[config.mk]
export PLATFORM = asap7
export DESIGN_NAME = ppi_strobed_port_flat
export DESIGN_NICKNAME = d
export VERILOG_FILES = /design/src/rtl/ppi_pkg.sv /design/src/rtl/ppi_strobed_port_if.sv /design/src/rtl/ppi_edge_sync.sv /design/src/rtl/ppi_strobed_port.sv /design/src/flat_wrapper.sv
export SDC_FILE = /design/constraint.sdc
export NUM_CORES = 1
export LEC_CHECK = 0
export ABC_AREA = 1
export ABC_CLOCK_PERIOD_IN_PS = 255
export BUFFER_PORTS_ARGS = -buffer_cell BUFx3_ASAP7_75t_R
export CAP_MARGIN = 5
export CORE_ASPECT_RATIO = 0.6
export CORE_MARGIN = 3
export CORE_UTILIZATION = 40
export CORNER = TC
export CTS_BUF_LIST = BUFx8_ASAP7_75t_R
export DETAILED_ROUTE_END_ITERATION = 16
export PLACE_DENSITY = 0.61
export SETUP_SLACK_MARGIN = 50.0
export SKIP_LAST_GASP = 1
export SYNTH_ARGS = -nofsm -noshare
export SYNTH_HDL_FRONTEND = slang
export SYNTH_HIERARCHICAL = 1
export SYNTH_MINIMUM_KEEP_SIZE = 0
export SYNTH_SLANG_ARGS = --single-unit
export TNS_END_PERCENT = 20
[constraint.sdc]
# times in ps, capacitances in fF
create_clock -name clk -period 255 [get_ports clk]
set_clock_uncertainty 15 [all_clocks]
set_input_delay 51 -clock clk [delete_from_list [all_inputs] [get_ports clk]]
set_output_delay 51 -clock clk [all_outputs]
set_load 5 [all_outputs]
[src/rtl/ppi_pkg.sv]
// Shared types and constants for the 8255 port-group controller.
// Latency: n/a (declarations only).
// Backpressure: n/a.
package ppi_pkg;

  localparam int PPI_WIDTH = 8;

  localparam logic MODE0   = 1'b0;
  localparam logic MODE1   = 1'b1;
  localparam logic DIR_IN  = 1'b1;
  localparam logic DIR_OUT = 1'b0;

  typedef enum logic [1:0] {
    IN_EMPTY  = 2'd0,
    IN_FULL   = 2'd1,
    OUT_EMPTY = 2'd2,
    OUT_FULL  = 2'd3
  } port_state_e;

  // Idle state a freshly configured port starts from, chosen by direction.
  function automatic port_state_e empty_state(input logic dir);
    return (dir == DIR_IN) ? IN_EMPTY : OUT_EMPTY;
  endfunction

endpackage

[src/rtl/ppi_strobed_port_if.sv]
// Bus-side and pin-side signal bundle of one PPI port group.
// Latency: n/a (wiring only).
// Backpressure: n/a; handshakes are the 8255 STB/IBF and OBF/ACK pairs.
interface ppi_strobed_port_if
  import ppi_pkg::*;
#(
  parameter int WIDTH = PPI_WIDTH
) ();

  logic             cfg_wr;
  logic             mode_en;
  logic             dir_in;
  logic             inte;
  logic             cpu_rd;
  logic             cpu_wr;
  logic [WIDTH-1:0] cpu_wdata;
  logic [WIDTH-1:0] cpu_rdata;
  logic [WIDTH-1:0] port_in;
  logic [WIDTH-1:0] port_out;
  logic             port_oe;
  logic             stb_n;
  logic             ibf;
  logic             ack_n;
  logic             obf_n;
  logic             intr;

  // Bus buffer / peripheral side
  modport master (
    output cfg_wr, mode_en, dir_in, inte, cpu_rd, cpu_wr, cpu_wdata,
    output port_in, stb_n, ack_n,
    input  cpu_rdata, port_out, port_oe, ibf, obf_n, intr
  );

  // Port controller side
  modport slave (
    input  cfg_wr, mode_en, dir_in, inte, cpu_rd, cpu_wr, cpu_wdata,
    input  port_in, stb_n, ack_n,
    output cpu_rdata, port_out, port_oe, ibf, obf_n, intr
  );

endinterface

[src/rtl/ppi_edge_sync.sv]
// Synchronises an async active-low handshake pin and emits one-cycle rise/fall pulses.
// Latency: SYNC_STAGES+1 clocks from pin edge to pulse (registered pulse output).
// Backpressure: none; every settled pin transition yields exactly one pulse.
module ppi_edge_sync #(
  parameter int SYNC_STAGES = 2  // must be >= 2
) (
  input  logic clk,
  input  logic rst_n,
  input  logic async_i,
  output logic rise_o,
  output logic fall_o
);

  logic [SYNC_STAGES-1:0] sync_q;
  logic                   last_q;
  logic                   rise_q;
  logic                   fall_q;

  // Sync chain, edge-history flop and pulse flops; all idle high so reset release is edge-free
  always_ff @(posedge clk or negedge rst_n) begin
    if (!rst_n) begin
      sync_q <= '1;
      last_q <= 1'b1;
      rise_q <= 1'b0;
      fall_q <= 1'b0;
    end else begin
      sync_q <= {sync_q[SYNC_STAGES-2:0], async_i};
      last_q <= sync_q[SYNC_STAGES-1];
      rise_q <= ~last_q & sync_q[SYNC_STAGES-1];
      fall_q <= last_q & ~sync_q[SYNC_STAGES-1];
    end
  end

  assign rise_o = rise_q;
  assign fall_o = fall_q;

endmodule

[src/rtl/ppi_strobed_port.sv]
// 8255 port-group controller: Mode 0 latched I/O, Mode 1 strobed I/O with IBF/OBF and INTR.
// Latency: data and flags update one clock after the bus event; pin strobes add SYNC_STAGES+1.
// Backpressure: none; Mode 1 input overrun overwrites the latch, flags only report buffer state.
module ppi_strobed_port
  import ppi_pkg::*;
#(
  parameter int WIDTH       = PPI_WIDTH,
  parameter int SYNC_STAGES = 2
) (
  input logic               clk,
  input logic               rst_n,
  ppi_strobed_port_if.slave bus
);

  port_state_e      state_q, state_d;
  logic             mode_q, mode_d;
  logic             dir_q, dir_d;
  logic [WIDTH-1:0] in_q, in_d;     // Mode 0 pin sample / Mode 1 input latch
  logic [WIDTH-1:0] out_q, out_d;   // output latch, read back in output direction
  logic             req_q, req_d;   // interrupt request before the inte gate
  logic             stb_rise, stb_fall;
  logic             ack_rise, ack_fall;

  ppi_edge_sync #(.SYNC_STAGES(SYNC_STAGES)) u_stb_sync (
    .clk    (clk),
    .rst_n  (rst_n),
    .async_i(bus.stb_n),
    .rise_o (stb_rise),
    .fall_o (stb_fall)
  );

  ppi_edge_sync #(.SYNC_STAGES(SYNC_STAGES)) u_ack_sync (
    .clk    (clk),
    .rst_n  (rst_n),
    .async_i(bus.ack_n),
    .rise_o (ack_rise),
    .fall_o (ack_fall)
  );

  // State register: handshake FSM, latched configuration and data latches
  always_ff @(posedge clk or negedge rst_n) begin
    if (!rst_n) begin
      state_q <= IN_EMPTY;
      mode_q  <= MODE0;
      dir_q   <= DIR_IN;
      in_q    <= '0;
      out_q   <= '0;
      req_q   <= 1'b0;
    end else begin
      state_q <= state_d;
      mode_q  <= mode_d;
      dir_q   <= dir_d;
      in_q    <= in_d;
      out_q   <= out_d;
      req_q   <= req_d;
    end
  end

  // Next state: configuration first, then per-mode handshake rules (set beats clear where they meet)
  always_comb begin
    state_d = state_q;
    mode_d  = mode_q;
    dir_d   = dir_q;
    in_d    = in_q;
    out_d   = out_q;
    req_d   = req_q;
    if (bus.cfg_wr) begin
      mode_d  = bus.mode_en;
      dir_d   = bus.dir_in;
      out_d   = '0;
      req_d   = 1'b0;
      state_d = empty_state(bus.dir_in);
    end else if (mode_q == MODE0) begin
      if (dir_q == DIR_IN) begin
        in_d = bus.port_in;
      end else if (bus.cpu_wr) begin
        out_d = bus.cpu_wdata;
      end
    end else if (dir_q == DIR_IN) begin
      // Request is recorded regardless of inte so re-enabling can restore intr
      if (stb_rise && state_q == IN_FULL) req_d = 1'b1;
      if (bus.cpu_rd) begin
        req_d   = 1'b0;
        state_d = IN_EMPTY;
      end
      if (stb_fall) begin
        in_d    = bus.port_in;
        state_d = IN_FULL;
      end
    end else begin
      if (ack_fall && state_q == OUT_FULL) state_d = OUT_EMPTY;
      if (ack_rise && state_q == OUT_EMPTY) req_d = 1'b1;
      if (bus.cpu_wr) begin
        out_d   = bus.cpu_wdata;
        req_d   = 1'b0;
        state_d = OUT_FULL;
      end
    end
  end

  // Outputs: flags decoded from the registered state, intr gated live by inte
  always_comb begin
    bus.ibf       = (mode_q == MODE1) && (state_q == IN_FULL);
    bus.obf_n     = !((mode_q == MODE1) && (state_q == OUT_FULL));
    bus.intr      = req_q & bus.inte;
    bus.port_oe   = (dir_q == DIR_OUT);
    bus.port_out  = out_q;
    bus.cpu_rdata = (dir_q == DIR_IN) ? in_q : out_q;
  end

endmodule

[src/flat_wrapper.sv]
// flat-port wrapper written by rule: the top's interface ports become plain ports
module ppi_strobed_port_flat import ppi_pkg::*;
#(
  parameter int WIDTH       = PPI_WIDTH,
  parameter int SYNC_STAGES = 2
)
  (clk, rst_n, bus_cfg_wr, bus_mode_en, bus_dir_in, bus_inte, bus_cpu_rd, bus_cpu_wr, bus_cpu_wdata, bus_port_in, bus_stb_n, bus_ack_n, bus_cpu_rdata, bus_port_out, bus_port_oe, bus_ibf, bus_obf_n, bus_intr);
  ppi_strobed_port_if #(.WIDTH(WIDTH)) bus_i ();
  input logic clk;
  input logic rst_n;
  input wire logic [$bits(bus_i.cfg_wr)-1:0] bus_cfg_wr;
  input wire logic [$bits(bus_i.mode_en)-1:0] bus_mode_en;
  input wire logic [$bits(bus_i.dir_in)-1:0] bus_dir_in;
  input wire logic [$bits(bus_i.inte)-1:0] bus_inte;
  input wire logic [$bits(bus_i.cpu_rd)-1:0] bus_cpu_rd;
  input wire logic [$bits(bus_i.cpu_wr)-1:0] bus_cpu_wr;
  input wire logic [$bits(bus_i.cpu_wdata)-1:0] bus_cpu_wdata;
  input wire logic [$bits(bus_i.port_in)-1:0] bus_port_in;
  input wire logic [$bits(bus_i.stb_n)-1:0] bus_stb_n;
  input wire logic [$bits(bus_i.ack_n)-1:0] bus_ack_n;
  output wire logic [$bits(bus_i.cpu_rdata)-1:0] bus_cpu_rdata;
  output wire logic [$bits(bus_i.port_out)-1:0] bus_port_out;
  output wire logic [$bits(bus_i.port_oe)-1:0] bus_port_oe;
  output wire logic [$bits(bus_i.ibf)-1:0] bus_ibf;
  output wire logic [$bits(bus_i.obf_n)-1:0] bus_obf_n;
  output wire logic [$bits(bus_i.intr)-1:0] bus_intr;
  assign bus_i.cfg_wr = bus_cfg_wr;
  assign bus_i.mode_en = bus_mode_en;
  assign bus_i.dir_in = bus_dir_in;
  assign bus_i.inte = bus_inte;
  assign bus_i.cpu_rd = bus_cpu_rd;
  assign bus_i.cpu_wr = bus_cpu_wr;
  assign bus_i.cpu_wdata = bus_cpu_wdata;
  assign bus_i.port_in = bus_port_in;
  assign bus_i.stb_n = bus_stb_n;
  assign bus_i.ack_n = bus_ack_n;
  assign bus_cpu_rdata = bus_i.cpu_rdata;
  assign bus_port_out = bus_i.port_out;
  assign bus_port_oe = bus_i.port_oe;
  assign bus_ibf = bus_i.ibf;
  assign bus_obf_n = bus_i.obf_n;
  assign bus_intr = bus_i.intr;
  ppi_strobed_port #(.WIDTH(WIDTH), .SYNC_STAGES(SYNC_STAGES)) u_core (.clk(clk), .rst_n(rst_n), .bus(bus_i));
endmodule
[asap7_excerpts/config.mk]
# Excerpt of asap7/config.mk
# A value set with ?= is a default, which the design's own settings replace.
export DONT_USE_CELLS          = *x1p*_ASAP7* *xp*_ASAP7*
export DONT_USE_CELLS          += SDF* ICG*
export MIN_ROUTING_LAYER       ?= M2
export MIN_CLK_ROUTING_LAYER   ?= M4
export MAX_ROUTING_LAYER       ?= M7
[asap7_excerpts/tech.lef]
# Excerpt of asap7/lef/asap7_tech_1x_201209.lef
LAYER M1
  TYPE ROUTING ;
  DIRECTION VERTICAL ;
  PITCH 0.036 ;
  WIDTH 0.018 ;
END M1
LAYER M2
  TYPE ROUTING ;
  DIRECTION HORIZONTAL ;
  WIDTH 0.018 ;
  PITCH 0.045 0.036 ;
END M2
LAYER M3
  TYPE ROUTING ;
  DIRECTION VERTICAL ;
  PITCH 0.036 ;
  WIDTH 0.018 ;
END M3
LAYER M4
  TYPE ROUTING ;
  DIRECTION HORIZONTAL ;
  PITCH 0.048 ;
  WIDTH 0.024 ;
END M4
LAYER M5
  TYPE ROUTING ;
  DIRECTION VERTICAL ;
  PITCH 0.048 ;
  WIDTH 0.024 ;
END M5
LAYER M6
  TYPE ROUTING ;
  DIRECTION HORIZONTAL ;
  PITCH 0.064 ;
  WIDTH 0.032 ;
END M6
LAYER M7
  TYPE ROUTING ;
  DIRECTION VERTICAL ;
  PITCH 0.064 ;
  WIDTH 0.032 ;
  TYPE ROUTING ;
  DIRECTION VERTICAL ;
END M7
# Excerpt of asap7/lef/asap7sc7p5t_28_R_1x_220121a.lef
SITE asap7sc7p5t
  CLASS CORE ;
  SIZE 0.054 BY 0.270 ;
END asap7sc7p5t
[asap7_excerpts/setRC.tcl]
# Excerpt of asap7/setRC.tcl
# kohm/um and fF/um, for estimates until the routed wires are extracted.
set_layer_rc -layer M2 -resistance 4.62311E-02 -capacitance 1.84542E-01
set_layer_rc -layer M3 -resistance 3.63251E-02 -capacitance 1.53955E-01
set_layer_rc -layer M4 -resistance 2.03083E-02 -capacitance 1.89434E-01
set_layer_rc -layer M5 -resistance 1.93005E-02 -capacitance 1.71593E-01
set_layer_rc -layer M6 -resistance 1.18619E-02 -capacitance 1.76146E-01
set_layer_rc -layer M7 -resistance 1.25311E-02 -capacitance 1.47030E-01
set_wire_rc -signal -resistance 3.23151E-02 -capacitance 1.73323E-01
set_wire_rc -clock -resistance 5.13971E-02 -capacitance 1.44549E-01
[asap7_excerpts/cells.lib]
/* An excerpt, not the whole library; the values are those that the flow read. Cells: for some kinds
   of gate, the type with the most total area after synthesis (run 1). Some cells of the worst setup
   path after synthesis (run 1) are included. Delay tables are given for some arcs of that path. All
   files have the units and conditions of the first. Everything else is left out. */
/* asap7/lib/NLDM/asap7sc7p5t_AO_RVT_TT_nldm_211120.lib.gz */
library (asap7sc7p5t_AO_RVT_TT_nldm_211120) {
  delay_model : table_lookup;
  capacitive_load_unit (1,ff);
  leakage_power_unit : "1pW";
  time_unit : "1ps";
  voltage_unit : "1V";
  input_threshold_pct_fall : 50;
  input_threshold_pct_rise : 50;
  nom_temperature : 25;
  nom_voltage : 0.7;
  output_threshold_pct_fall : 50;
  output_threshold_pct_rise : 50;
  slew_lower_threshold_pct_fall : 10;
  slew_lower_threshold_pct_rise : 10;
  slew_upper_threshold_pct_fall : 90;
  slew_upper_threshold_pct_rise : 90;
  operating_conditions (PVT_0P7V_25C) {
    process : 1;
    temperature : 25;
    voltage : 0.7;
  }
  cell (AO21x1_ASAP7_75t_R) {
    area : 0.08748;
    leakage_power () {
      value : 121.333;
    }
    pin (Y) {
      direction : output;
      function : "(A1 * A2) + (B)";
    }
    pin (A1) {
      direction : input;
      capacitance : 0.556025;
      rise_capacitance : 0.556025;
      fall_capacitance : 0.547479;
    }
    pin (A2) {
      direction : input;
      capacitance : 0.57002;
      rise_capacitance : 0.57002;
      fall_capacitance : 0.56961;
    }
    pin (B) {
      direction : input;
      capacitance : 0.570737;
      rise_capacitance : 0.56451;
      fall_capacitance : 0.570737;
    }
  }
}
/* asap7/lib/NLDM/asap7sc7p5t_INVBUF_RVT_TT_nldm_220122.lib.gz */
library (asap7sc7p5t_INVBUF_RVT_TT_nldm_211120) {
  lu_table_template (delay_template_7x7_x1) {
    variable_1 : input_net_transition;
    variable_2 : total_output_net_capacitance;
  }
  cell (BUFx3_ASAP7_75t_R) {
    area : 0.08748;
    pin (Y) {
      direction : output;
      function : "A";
      timing () {
        related_pin : "A";
        timing_sense : positive_unate;
        timing_type : combinational;
        cell_rise (delay_template_7x7_x1) {
          index_1 ("5, 10, 20, 40, 80, 160, 320");
          index_2 ("1.44, 2.88, 5.76, 11.52, 23.04, 46.08, 92.16");
          values ( \
            "15.3359, 17.743, 21.9643, 29.8402, 45.2127, 75.7325, 136.685", \
            "17.108, 19.5031, 23.7218, 31.6066, 46.9681, 77.5072, 138.462", \
            "20.3993, 22.7706, 26.961, 34.7612, 50.1283, 80.6707, 141.619", \
            "25.6271, 28.069, 32.3295, 40.228, 55.5787, 85.9752, 146.954", \
            "32.6833, 35.2581, 39.5581, 47.4627, 62.842, 93.3083, 154.336", \
            "41.9449, 44.8229, 49.3642, 57.2867, 72.6131, 103.187, 164.469", \
            "53.6869, 56.99, 62.0785, 70.2437, 85.4655, 115.86, 176.886" \
          );
        }
      }
    }
    pin (A) {
      direction : input;
      capacitance : 0.62959;
      rise_capacitance : 0.62959;
      fall_capacitance : 0.629566;
    }
  }
  cell (INVx1_ASAP7_75t_R) {
    area : 0.04374;
    leakage_power () {
      value : 51.1588;
    }
    pin (Y) {
      direction : output;
      function : "!A";
    }
    pin (A) {
      direction : input;
      capacitance : 0.619928;
      rise_capacitance : 0.619928;
      fall_capacitance : 0.619647;
    }
  }
}
/* asap7/lib/NLDM/asap7sc7p5t_SEQ_RVT_TT_nldm_220123.lib */
library (asap7sc7p5t_SEQ_RVT_TT_nldm_220123) {
  cell (DFFASRHQNx1_ASAP7_75t_R) {
    area : 0.37908;
    leakage_power () {
      value : 288.555;
    }
    pin (QN) {
      direction : output;
      function : "IQN";
    }
    pin (CLK) {
      direction : input;
      capacitance : 0.462899;
      rise_capacitance : 0.462899;
      fall_capacitance : 0.461096;
    }
    pin (D) {
      direction : input;
      capacitance : 0.561679;
      rise_capacitance : 0.561679;
      fall_capacitance : 0.558755;
    }
    pin (RESETN) {
      direction : input;
      capacitance : 0.73979;
      rise_capacitance : 0.73979;
      fall_capacitance : 0.737324;
    }
    pin (SETN) {
      direction : input;
      capacitance : 1.07945;
      rise_capacitance : 1.07724;
      fall_capacitance : 1.07945;
    }
    ff (IQN,IQNN) {
      clear : "!SETN";
      clocked_on : "CLK";
      next_state : "!D";
      preset : "!RESETN";
    }
  }
}
/* asap7/lib/NLDM/asap7sc7p5t_SIMPLE_RVT_TT_nldm_211120.lib.gz */
library (asap7sc7p5t_SIMPLE_RVT_TT_nldm_211120) {
  lu_table_template (delay_template_7x7_x1) {
    variable_1 : input_net_transition;
    variable_2 : total_output_net_capacitance;
  }
  cell (NAND2x1_ASAP7_75t_R) {
    area : 0.08748;
    leakage_power () {
      value : 91.2355;
    }
    pin (Y) {
      direction : output;
      function : "(!A) + (!B)";
    }
    pin (A) {
      direction : input;
      capacitance : 0.990183;
      rise_capacitance : 0.990183;
      fall_capacitance : 0.953971;
    }
    pin (B) {
      direction : input;
      capacitance : 0.990331;
      rise_capacitance : 0.988843;
      fall_capacitance : 0.990331;
    }
  }
  cell (NOR2x1_ASAP7_75t_R) {
    area : 0.08748;
    leakage_power () {
      value : 82.0628;
    }
    pin (Y) {
      direction : output;
      function : "(!A * !B)";
      timing () {
        related_pin : "B";
        timing_sense : negative_unate;
        timing_type : combinational;
        cell_fall (delay_template_7x7_x1) {
          index_1 ("5, 10, 20, 40, 80, 160, 320");
          index_2 ("0.72, 1.44, 2.88, 5.76, 11.52, 23.04, 46.08");
          values ( \
            "7.43746, 9.9339, 14.7059, 24.0768, 42.7838, 80.1094, 154.764", \
            "9.06089, 11.5417, 16.4448, 25.7787, 44.5342, 81.8424, 156.466", \
            "11.6821, 14.8341, 19.867, 29.299, 48.0189, 85.2409, 159.968", \
            "15.2783, 19.5744, 26.2043, 36.3938, 55.0684, 92.5107, 166.811", \
            "20.1884, 25.9605, 35.1044, 48.7026, 69.7167, 107.044, 181.205", \
            "26.9752, 34.8514, 47.2917, 66.0905, 94.0984, 135.964, 210.14", \
            "36.3657, 47.0843, 63.6853, 89.4632, 127.108, 184.665, 268.804" \
          );
        }
      }
    }
    pin (A) {
      direction : input;
      capacitance : 1.00136;
      rise_capacitance : 0.963743;
      fall_capacitance : 1.00136;
    }
    pin (B) {
      direction : input;
      capacitance : 1.01718;
      rise_capacitance : 1.01718;
      fall_capacitance : 1.01471;
    }
  }
}
# Word level (Yosys, flattened, before mapping)
# Cells that the tools add are included.
[classes]
eq_ne = 7
bitwise_logic = 11
mux = 23
n_reduce_logical = 14
[op_table]
columns = ["op", "count"]
rows = [
  ["$mux 8", 8],
  ["$mux 2", 8],
  ["$reduce_and 3->1", 3],
  ["$ne 4x4->1 const B", 2],
  ["$reduce_bool 4->1", 2],
  ["$mux 1", 7],
  ["$not 1->1", 6],
  ["$and 1x1->1", 5],
  ["$logic_and 1x1->1", 5],
  ["$eq 2x2->1 const B", 2],
  ["$ne 2x2->1 const B", 2],
  ["$reduce_bool 2->1", 2],
  ["$eq 2x1->1 const B", 1],
  ["$reduce_and 2->1", 1],
  ["$logic_not 1->1", 1],
]
[word_totals]
register_bits = 31
in_bits = 26
wordCells = 69
out_inout_bits = 20

# Depth between registers and ports, before layout
# Gate-level depths: netlist (run 1).
[depth]
depth_word = 7
mapped_depth = 7

# Hierarchy
# Netlist (run 1), hierarchy kept.
[by_module_without_submodules]
columns = ["module", "cells_per_inst", "instances", "seq_area_each_um2", "area_each_um2"]
rows = [
  ["ppi_strobed_port", 119, 1, 7.961, 17.321],
  ["ppi_edge_sync", 13, 2, 1.895, 2.449],
]

# Worst setup path after synthesis (run 1)
# No wires, ideal clock.
[synth_timing]
path_kind = "register to output"
startpoint = "register u_core.dir_q"
endpoint = "output port bus_cpu_rdata[4]"
arrival_time_ps = 221.9
setup_slack_ps = -32.9
path_buffers = 2
required_ps = 189.0
path_stages_with_launch = 5
path_cell_list = "DFFASRHQNx1 > BUFx3 > BUFx2 > NOR2x1 > AO21x1"
[synth_between]
elab_chain_len = 1
[synth_lines]
columns = ["item", "line_no", "text"]
rows = [
  ["start, declared", "ppi_strobed_port.sv:17", "logic dir_q, dir_d;"],
  ["start signal, assigned", "ppi_strobed_port.sv:52", "dir_q <= dir_d;"],
  ["$mux 8", "ppi_strobed_port.sv:108", "bus.cpu_rdata = (dir_q == DIR_IN) ? in_q : out_q;"],
  ["end, declared", "flat_wrapper.sv:21", "output wire logic [$bits(bus_i.cpu_rdata)-1:0] bus_cpu_rdata;"],
]
# No other way between the ends.

# Worst setup path in the final report (run 1)
# Ends and elaborated chain as after synthesis.

# The excerpt's cells in the synthesized netlist (run 1)
[synth_cells_by_type]
columns = ["lib_cell", "count", "total_area_um2"]
rows = [
  ["DFFASRHQNx1", 31, 11.751],
  ["NOR2x1", 24, 2.100],
  ["AO21x1", 14, 1.225],
  ["INVx1", 23, 1.006],
  ["NAND2x1", 9, 0.787],
  ["BUFx3", 1, 0.087],
  ["types not in the excerpt (16)", 43, 5.263],
  ["total", 145, 22.220],
]

# Cell delays on the worst setup path before layout (run 1)
# No wires, ideal clock.
[synth_launch]
path_kind = "register to output"
launch_clk_at_ps = 0.0
[synth_path_arcs]
columns = ["lib_cell", "pins", "edge_in_out", "input_slew_ps", "output_load_fF", "cell_delay_ps", "t_out_ps"]
rows = [
  ["DFFASRHQNx1", "CLK->QN", "rise->rise", 0.0, 8.11, 87.3, 87.3],
  ["BUFx3", "A->Y", "rise->rise", 82.6, 9.91, 45.6, 132.9],
  ["BUFx2", "A->Y", "rise->rise", 34.5, 6.57, 37.2, 170.0],
  ["NOR2x1", "B->Y", "rise->fall", 32.7, 0.57, 13.2, 183.2],
  ["AO21x1", "B->Y", "fall->fall", 14.6, 5.00, 38.7, 221.9],
]
[synth_capture]
arrival_time_ps = 221.9
required_ps = 189.0
setup_slack_ps = -32.9

==> results of run 1 <==
==> metrics by stage <==
step	instances	hold WS, ps	setup TNS, ps
final	272	6.264	-99.66
after global routing	272	4.181	-155.8
after global placement	255	32.06	0
after floorplan	173	9.332	-12.08
after CTS	267	2.008	-122.6
after detailed placement	255	32.20	0
==> sequential cells by signal, summed over array words and instances (netlist names), 2 cells and up <==
signal / cells
u_core/state_q: 2
u_core/u_ack_sync/sync_q: 2
u_core/bus.port_out: 8
u_core/in_q: 8
u_core/u_stb_sync/sync_q: 2
==> where the power goes <==
group | switching, mW | internal [mW]
clock network | 0.0522 | 0.0701
logic | 0.0614 | 0.0517
registers | 0.0147 | 0.131
total | 0.128 | 0.253
==> repair_timing <==
item	in CTS	in global routing
endpoints found under the setup margin	39	39
endpoints found under the hold margin	2	5
gates resized for setup	3	2
hold buffers	2	1
pin swaps	0	0
setup buffers	2	4
==> per-layer routing <==
layer / GRT usage / part of all wire / routed length, um / up-vias
M1: - / - / - / 589
M2: 0.06727 / 0.38 / 185 / 787
M3: 0.05699 / 0.41 / 203 / 73
M4: 0.02095 / 0.11 / 54 / 32
M5: 0.01679 / 0.096 / 47 / 0
M6: 0 / 0 / 0 / 0
M7: 0 / 0 / 0 / -
==> cells by family after synthesis <==
group,synth area share
AOI/OAI and AO/OA,0.1575
DFF,0.5289
buffers and inverters,0.09580
and+or+nand+nor,0.2119
other,0.005906
==> Yosys cell counts <==
library cell | instances | area [sq um]
NOR2x2 | 3 | 0.4374
NOR3x1 | 3 | 0.4811
AND2x2 | 2 | 0.1750
DFFASRHQNx1 | 31 | 11.75
BUFx6f | 1 | 0.1458
OAI21x1 | 2 | 0.2333
BUFx3 | 1 | 0.08748
NOR2x1 | 24 | 2.100
INVx1 | 23 | 1.006
NAND3x1 | 4 | 0.6415
NAND2x1 | 9 | 0.7873
AO21x1 | 14 | 1.225
BUFx12f | 2 | 0.5249
INVx2 | 2 | 0.1166
INVx4 | 2 | 0.1750
BUFx2 | 1 | 0.07290
OA21x2 | 2 | 0.2041
AO22x1 | 8 | 1.050
AOI21x1 | 5 | 0.5832
TIEHIx1 | 3 | 0.1312
AND3x1 | 1 | 0.08748
AO21x2 | 2 | 0.2041
==> area by class of cell <==
type / instances / share of cell area
inverter: 27 / 0.04450
clock inverter: 3 / 0.006357
tie: 31 / 0.04548
timing repair buffer: 56 / 0.1648
multi-input combinational: 79 / 0.2763
tap: 40 / 0.03912
clock buffer: 5 / 0.02934
sequential: 31 / 0.3941
==> final timing paths <==
kind                                                  start  slack (ps)  cells after the start                     endpoint
worst max-delay path                           u_core/dir_q         -15                      4             bus_cpu_rdata[4]
worst min-delay path                              bus_ack_n           6                      2  u_core/u_ack_sync/sync_q[0]
worst max register to register                 u_core/dir_q           9                      6               u_core/in_q[7]
worst min register to register  u_core/u_ack_sync/sync_q[0]          32                      1  u_core/u_ack_sync/sync_q[1]
max in group asynchronous                             rst_n         149                      2     u_core/u_stb_sync/last_q
min in group asynchronous                             rst_n          13                      2       u_core/bus.port_out[5]
==> summary.txt, run 1 <==
Outcome: finished with violations
Failing checks: setup timing
Vias in the first global route: 1400
Dpl cell area: 27.92 sq um
Die area: 183.9 sq um
P&R area growth vs syn: 34.19%
CTS tree: done
H-Tree Depth: 2
Final hold vios: 0
Remaining DRCs: 0
Synthesized cell area: 22.22 sq um
Via count: 1481
Starting Density: 0.4305
Design Power: 0.3814 mW
Peak Freq: 3707 MHz
Design Area, Final: 29.82 sq um
Worst-Skew Late Latency: 46 ps
Layout cell share with drive strength beyond 1: 0.3448
Fin util: 0.5777
Unrepaired setup endpoints after global routing: yes
Lkg Pwr: 20.35 nW
Post-Place Worst Slack: 19.08 ps
Type of the worst min-delay path: primary input to flip-flop
CTS max path bufs: 2
Congestion Overflow GR: 0
Most common cell after layout, fill and taps aside: BUFx3
Final worst setup slack: -14.79 ps
First-pass detailed-route iteration total: 3
FF/Latch Area: 11.75 sq um
Sink Count: 31
Max-Slew Margin vs Limit: 0.6530
Endpoints failing setup: 8
Nets: 257
Synthesized instance count: 145
Delay of the slowest critical-path stage: 62 ps
Post-layout minimum cycle time: 269.8 ps
Core area: 51.61 sq um
Sequential fraction of the synthesis area: 0.5289
Chip height: 11.77 um
Max Slew Vio Count: 0
Vias per Instance: 5.445
Fillers: 281
Routed Antenna Nets: 0
Crit share post-route: 1.058
Crit-path max FO: 17
Worst path top cell family by delay: flip-flops
Crit path kind: flip-flop to primary output
Worst slew pin tran: 111.1 ps
Slowest CP cell: DFFASRHQNx1
Largest net degree at the start of global routing: 32
FP Rows: 20
Critical path arrival: 204 ps
Crit end category: primary output
Dpl hpwl: 411.9 um
DIE WIDTH: 15.62 um
Crit path buffers/inverters: 2
WP data required: 189 ps
Syn_area_per_cell: 0.1532 sq um
Diodes inserted: 0
Commonest cells after routing, fill and taps aside: 52 x BUFx3, 31 x DFFASRHQNx1, 31 x TIEHIx1
Root buffer cell: BUFx8
Total GRT Usage: 0.03274
Synth Register Bits: 31
Worst-path cell chain: BUFx6f, NOR2x1, AO21x2, BUFx3
Num ports: 46
Total CTS buffers: 5
Startpoint types: flip-flop
Final WL: 490 um
Max Cap Viol: 0
Placer Congestion: 0.5568
Register clock-pin slew on the reported worst setup and hold paths: 14 ps
Multi-input logic area: 8.238 sq um
Cell Pwr Density: 12790 nW/um^2
Number of buffers added on ports: 45
Yosys warns: 35
1st-iter DRT viols: 30
Cell variety after synth: 22
Post-DR wirelength/cell: 1.801 um
Worst vdd ir: 4.337 mV
First-pass GRT wire length: 744 um
(Power assumes the default switching activity.)
==> run 2: changes to the inputs <==
--- a/config.mk
+++ b/config.mk
@@ -5,7 +5,6 @@
 export SDC_FILE = /design/constraint.sdc
 export NUM_CORES = 1
 export LEC_CHECK = 0
-export ABC_AREA = 1
 export ABC_CLOCK_PERIOD_IN_PS = 255
 export BUFFER_PORTS_ARGS = -buffer_cell BUFx3_ASAP7_75t_R
 export CAP_MARGIN = 5
==> run 2 against run 1 <==
The flow still finishes with violations (setup timing). Cell area increased by 1.3%. Clock power increased by 17%. Critical path type unchanged. Critical endpoint is now bus_cpu_rdata[2]. Utilization increased by 1.4 points. Largest cell class unchanged. Area after synthesis decreased by 2.1%. Global-route usage increased by 0.26 points. Sequential share of layout area decreased by 0.51 points. Hold slack improved by 0.34 ps. First-iteration DRC count increased by 3.3%. Register-to-register slack got worse by 6 ps.
==> summary.txt, run 2 <==
Layout cell share with drive strength beyond 1: 0.4292 (+0.08436)
Nets: 258 (+0.39%)
Remaining DRCs: 0 (unchanged)
Final WL: 524 um (+6.9%)
Die area: 181.8 sq um (-1.2%)
Lkg Pwr: 21.67 nW (+6.5%)
WP data required: 189 ps (about the same)
Diodes inserted: 0 (unchanged)
Most common cell after layout, fill and taps aside: BUFx3
First-pass GRT wire length: 802 um (+7.8%)
M2 usage: 0.06891 (+0.001636)
Multi-input logic area: 7.888 sq um (-4.2%)
Sequential fraction of the synthesis area: 0.5402 (+0.01134)
Yosys warns: 35 (unchanged)
Slowest CP cell: DFFASRHQNx1
Outcome: finished with violations
Fillers: 274 (-2.5%)
Startpoint types: flip-flop
Max-Slew Margin vs Limit: 0.6471 (-0.005853)
Final hold vios: 0 (unchanged)
Synth cell count leaders: 31 x DFFASRHQNx1, 22 x INVx1, 17 x NAND2x1
Number of buffers added on ports: 45 (unchanged)
FF/Latch Area: 11.75 sq um (unchanged)
Synthesized cell area: 21.75 sq um (-2.1%)
Worst vdd ir: 5.103 mV (+18%)
Root buffer cell: BUFx8
Largest net degree at the start of global routing: 32 (unchanged)
Congestion Overflow GR: 0 (unchanged)
Failing checks: setup timing
H-Tree Depth: 2 (unchanged)
Vias per Instance: 5.788 (+6.3%)
1st-iter DRT viols: 31 (+3.3%)
Routed Antenna Nets: 0 (unchanged)
P&R area growth vs syn: 38.88%
Crit share post-route: 1.049 (-0.008540)
Count leader, synth: DFFASRHQNx1
DIE WIDTH: 15.52 um (-0.65%)
Vias in the first global route: 1536 (+9.7%)
CTS max path bufs: 2 (unchanged)
Dpl cell area: 27.72 sq um (-0.73%)
Total GRT Usage: 0.03539 (+0.002647)
FP Rows: 20 (unchanged)
Design Area, Final: 30.21 sq um (+1.3%)
Max Slew Vio Count: 0 (unchanged)
Total CTS buffers: 5 (unchanged)
M3 GRT Util: 0.06134 (+0.004349)
First-pass detailed-route iteration total: 2 (-1)
Unrepaired setup endpoints after global routing: yes
Placer Congestion: 0.5325 (-4.4%)
Delay of the slowest critical-path stage: 60 ps (-2 ps)
Endpoints failing setup: 10 (+2)
Cell variety after synth: 26 (+18%)
Final worst setup slack: -12.62 ps (+2.178 ps)
Share of the synthesized area in the top cell type: 0.5402 (+0.01134)
Num ports: 46 (unchanged)
Peak Freq: 3737 MHz (+0.81%)
Crit end category: primary output
Worst slew pin tran: 112.9 ps (+1.873 ps)
Cell Pwr Density: 13920 nW/um^2 (+8.9%)
Syn_area_per_cell: 0.1500 sq um (-2.1%)
CTS tree: done
Design Power: 0.4207 mW (+10%)
Crit-path max FO: 4 (-13)
Synth Flop Type: DFFASRHQNx1
Type of the worst min-delay path: primary input to flip-flop
Post-DR wirelength/cell: 1.919 um (+6.5%)
Sink Count: 31 (unchanged)
Synthesized instance count: 145 (unchanged)
Via count: 1580 (+6.7%)
Core area: 51.03 sq um (-1.1%)
Post-layout minimum cycle time: 267.6 ps (-2.178 ps)
Crit path kind: flip-flop to primary output
Chip height: 11.71 um (-0.52%)
Commonest cells after routing, fill and taps aside: 44 x BUFx3, 31 x DFFASRHQNx1, 31 x TIEHIx1
Leading post-synthesis cells by cell area: DFFASRHQNx1 54%, NAND2x1 6.8%, OA21x2 6.1%, NOR2x1 4.8%, OA211x2 4.8%
Largest area contributor in the netlist: DFFASRHQNx1
Async SR Flop Fraction: 1.000 (unchanged)
Synth Register Bits: 31 (unchanged)
Critical path arrival: 202 ps (-2 ps)
Worst-Skew Late Latency: 46 ps (about the same)
Starting Density: 0.4263 (-0.004233)
Max Cap Viol: 0 (unchanged)
GRT busiest layer: M2
M4 Track Usage GR: 0.02873 (+0.007777)
Dpl hpwl: 406.3 um (-1.4%)
Worst-path cell chain: BUFx3, INVx4, NAND2x1, OA21x2, BUFx6f
Register clock-pin slew on the reported worst setup and hold paths: 13 ps (about the same)
Worst R2R Setup Slack: 3 ps (-6 ps)
## run 2: cell count changes after synthesis, sizes merged, moves of 3 or more
cell | previous run | this run
AO21 | 16 | 11
AO22 | 8 | 0
AOI21 | 5 | 1
NAND2 | 9 | 18
NAND3 | 4 | 0
NOR2 | 27 | 13
NOR3 | 3 | 0
OA21 | 2 | 13
OA211 | 0 | 9
OR3 | 0 | 4
## run 2: final timing paths
kind	startpoint	to	depth (start not counted)
worst max register to register	u_core/dir_q	u_core/in_q[7]	6
min in group asynchronous	rst_n	u_core/req_q	2
max in group asynchronous	rst_n	u_core/u_stb_sync/sync_q[0]	2
worst min-delay path	bus_stb_n	u_core/u_stb_sync/sync_q[0]	2
worst max-delay path	u_core/dir_q	bus_cpu_rdata[2]	5
worst min register to register	u_core/u_ack_sync/sync_q[0]	u_core/u_ack_sync/sync_q[1]	1
## run 2: report_power, final
group	leakage, nW	internal (mW)	switching (mW)
combinational	14.8	0.0653	0.0649
sequential	5.21	0.133	0.0144
clock	1.70	0.0933	0.0501
total	21.7	0.291	0.129
## run 2: layout make-up
| type | instances | area share |
|---|---|---|
| tie cells | 31 | 0.04488 |
| flip-flops and latches | 31 | 0.3890 |
| repair buffers | 56 | 0.1781 |
| repair inverters | 2 | 0.005791 |
| inverters | 25 | 0.04054 |
| multi-input cells | 80 | 0.2611 |
| well taps | 40 | 0.03861 |
| clock buffers | 7 | 0.04054 |
| clock inverters | 1 | 0.001448 |
## run 2: timing repair
action	4_1_cts	5_1_grt
gates resized for setup	21	0
endpoints found under the setup margin	36	39
hold endpoints to repair	2	4
gates cloned	2	0
hold buffers	2	1
setup buffers	4	0
## run 2: through the flow
stage,utilization,setup slack [ps],instances,TNS [ps],hold WS (ps)
after detailed placement,0.5431,19.83,256,0,32.68
after global routing,0.5920,-19.87,273,-180.8,5.206
after CTS,0.5906,-10.44,272,-85.66,1.246
final,0.5920,-12.62,273,-105.5,6.608
after floorplan,-,-26.84,173,-178.0,9.332
after global placement,0.5431,24.17,256,0,31.85
## run 2: critical path, delay by kind of cell, from the launching register on
| kind | cells | cell delay, ps |
|---|---|---|
| AO/OA/AOI/OAI | 1 | 25 |
| buffers and inverters | 3 | 58 |
| flip-flops | 1 | 60 |
| AND/OR/NAND/NOR | 1 | 11 |
## run 2: cells by family after synthesis
| group | Yosys count | share of synthesized area |
|---|---|---|
| flops | 31 | 0.5402 |
| compound gates | 37 | 0.1790 |
| other cells | 3 | 0.006032 |
| simple gates | 43 | 0.1836 |
| buf+inv | 31 | 0.09115 |
## run 2: routing by layer
layer	vias up	routed length, um	part of all wire
M1	601	-	-
M2	849	185	0.35
M3	100	223	0.43
M4	30	75	0.14
M5	0	39	0.074
M6	0	0	0
M7	-	0	0
==> run 3: changes to the inputs <==
--- a/config.mk
+++ b/config.mk
@@ -15,8 +15,7 @@
 export CTS_BUF_LIST = BUFx8_ASAP7_75t_R
 export DETAILED_ROUTE_END_ITERATION = 16
 export PLACE_DENSITY = 0.61
-export SETUP_SLACK_MARGIN = 50.0
-export SKIP_LAST_GASP = 1
+export SETUP_SLACK_MARGIN = 30.0
 export SYNTH_ARGS = -nofsm -noshare
 export SYNTH_HDL_FRONTEND = slang
 export SYNTH_HIERARCHICAL = 1
==> run 3 against run 2 <==
The run still ends with setup timing unresolved. Maximum frequency up 0.15%. Flip-flop and latch count unchanged. Setup slack better by 0.40 ps. Utilization up 0.20 points. First-iteration DRC count down 39%. Critical path depth unchanged. Routed wire length down 0.57%. Cell area up 0.34%. Global-route usage about the same. Combinational power about the same. Sequential power about the same. Via count down 1.5%.
==> summary.txt, run 3 (same netlist as run 2, synthesis figures left out) <==
Failing checks: setup timing
Psw: 0.1294 mW (about the same)
WP data required: 189 ps (about the same)
CTS max path bufs: 2 (unchanged)
Startpoint types: flip-flop
Endpoints failing setup: 9 (-1)
Num ports: 46 (unchanged)
Combinational fraction of design power: 0.310 (about the same)
Max Slew Vio Count: 0 (unchanged)
Multi-input logic area: 7.888 sq um (unchanged)
Congestion Overflow GR: 0 (unchanged)
Max Cap Viol: 0 (unchanged)
Number of buffers added on ports: 45 (unchanged)
Post-Place Worst Slack: 19.83 ps (unchanged)
FP Rows: 20 (unchanged)
Register clock-pin slew on the reported worst setup and hold paths: 13 ps (about the same)
CTS tree: done
Final hold vios: 0 (unchanged)
1st-iter DRT viols: 19 (-39%)
Commonest cells after routing, fill and taps aside: 42 x BUFx3, 31 x DFFASRHQNx1, 31 x TIEHIx1
Design Power: 0.4207 mW (about the same)
Layout cell share with drive strength beyond 1: 0.4335 (+0.004292)
Starting Density: 0.4263 (unchanged)
Worst slew pin tran: 110.2 ps (-2.674 ps)
Hold Path Origin: bus_stb_n
Hold Worst Slack: 6.625 ps (+0.01667 ps)
H-Tree Depth: 2 (unchanged)
Dpl hpwl: 406.3 um (unchanged)
Crit path kind: flip-flop to primary output
Reg2reg end: u_core/in_q[7]
Placer Congestion: 0.5325 (unchanged)
Largest net degree at the start of global routing: 32 (unchanged)
Hold Path Depth: 2 (unchanged)
Lkg Pwr: 21.89 nW (+1.0%)
Outcome: finished with violations
Remaining DRCs: 0 (unchanged)
P_int: 0.2913 mW (about the same)
Nets: 258 (unchanged)
Final worst setup slack: -12.21 ps (+0.4034 ps)
Post-DR wirelength/cell: 1.908 um (-0.57%)
P&R area growth vs syn: 39.35%
Crit-path max FO: 4 (unchanged)
Sink Count: 31 (unchanged)
Diodes inserted: 0 (unchanged)
Final WL: 521 um (-0.57%)
Fillers: 273 (-0.36%)
Core area: 51.03 sq um (unchanged)
Type of the worst min-delay path: primary input to flip-flop
Peak Freq: 3742 MHz (+0.15%)
Die area: 181.8 sq um (unchanged)
First-pass GRT wire length: 800 um (-0.25%)
Chip height: 11.71 um (unchanged)
Worst R2R Setup Slack: 3 ps (about the same)
Most common cell after layout, fill and taps aside: BUFx3
Worst-Skew Late Latency: 46 ps (about the same)
Setup TNS: -95.32 ps (+10.17 ps)
Reg power frac: 0.350 (about the same)
Reg2reg path depth: 6 (unchanged)
Routed Antenna Nets: 0 (unchanged)
Post-layout minimum cycle time: 267.2 ps (-0.4034 ps)
Total GRT Usage: 0.03524 (-0.0001492)
Worst vdd ir: 5.260 mV (+3.1%)
Fin util: 0.5940 (+0.002000)
Clock Power Share: 0.340 (about the same)
First-pass detailed-route iteration total: 3 (+1)
DIE WIDTH: 15.52 um (unchanged)
Unrepaired setup endpoints after global routing: yes
Vias per Instance: 5.703 (-1.5%)
Max-Slew Margin vs Limit: 0.6555 (+0.008355)
Critical register-to-register path startpoint: u_core/dir_q
Via count: 1557 (-1.5%)
Cell Pwr Density: 13880 nW/um^2 (-0.33%)
FF/Latch Area: 11.75 sq um (unchanged)
Crit share post-route: 1.048 (-0.001582)
Switching part of the total: 0.3075 (about the same)
Hold Crit Endpoint: u_core/u_stb_sync/sync_q[0]
Root buffer cell: BUFx8
Crit end category: primary output
Total CTS buffers: 5 (unchanged)
Critical path arrival: 201 ps (about the same)
Vias in the first global route: 1542 (+0.39%)
## run 3: layout make-up
class | instances | share of cell area
clock buffers | 7 | 0.04040
flip-flops and latches | 31 | 0.3877
multi-input cells | 80 | 0.2602
inverters | 25 | 0.04089
clock inverters | 1 | 0.001443
repair buffers | 56 | 0.1804
tie cells | 31 | 0.04473
well taps | 40 | 0.03848
repair inverters | 2 | 0.005772
## run 3: critical path: stages (launching register included)
cell         delay, ps
DFFASRHQNx1         60
BUFx3               28
INVx4               12
NAND2x1             12
OA21x2              25
BUFx6f              19
## run 3: how the worst max path moves through the flow
stage	startpoint	end	cells past startpoint
after floorplan	u_core/dir_q	bus_cpu_rdata[4]	4
after global placement	u_core/dir_q	u_core/in_q[7]	5
after detailed placement	u_core/dir_q	u_core/in_q[7]	5
after CTS	u_core/dir_q	bus_cpu_rdata[2]	5
after global routing	u_core/dir_q	bus_cpu_rdata[2]	5
final	u_core/dir_q	bus_cpu_rdata[2]	5
## run 3: timing repair
item	4_1_cts	5_1_grt
resized for setup	24	1
pin swaps	8	4
gates cloned	2	0
hold buffers	2	1
setup endpoints to repair	28	34
endpoints found under the hold margin	2	4
setup buffers	4	0
## run 3: power groups by stage
stage / combinational [mW] / clock (mW) / sequential, mW
2_1_floorplan: 0.0824 / 0 / 0.150
3_3_place_gp: 0.118 / 0 / 0.149
3_5_place_dp: 0.118 / 0 / 0.149
4_1_cts: 0.131 / 0.145 / 0.147
5_1_grt: 0.137 / 0.149 / 0.148
6_report: 0.130 / 0.143 / 0.147
## run 3: stage by stage
step                instance area (sq um)  cells
detailed placement                  27.72    256
finish                              30.31    273
global placement                    27.72    256
floorplan                           23.07    173
global route                        30.31    273
CTS                                 30.22    272
## run 3: layer usage
layer / vias to the layer above / routed length, um / track usage
M1: 601 / - / -
M2: 832 / 183 / 0.06835
M3: 94 / 223 / 0.06150
M4: 30 / 74 / 0.02809
M5: 0 / 39 / 0.01671
M6: 0 / 0 / 0
M7: - / 0 / 0
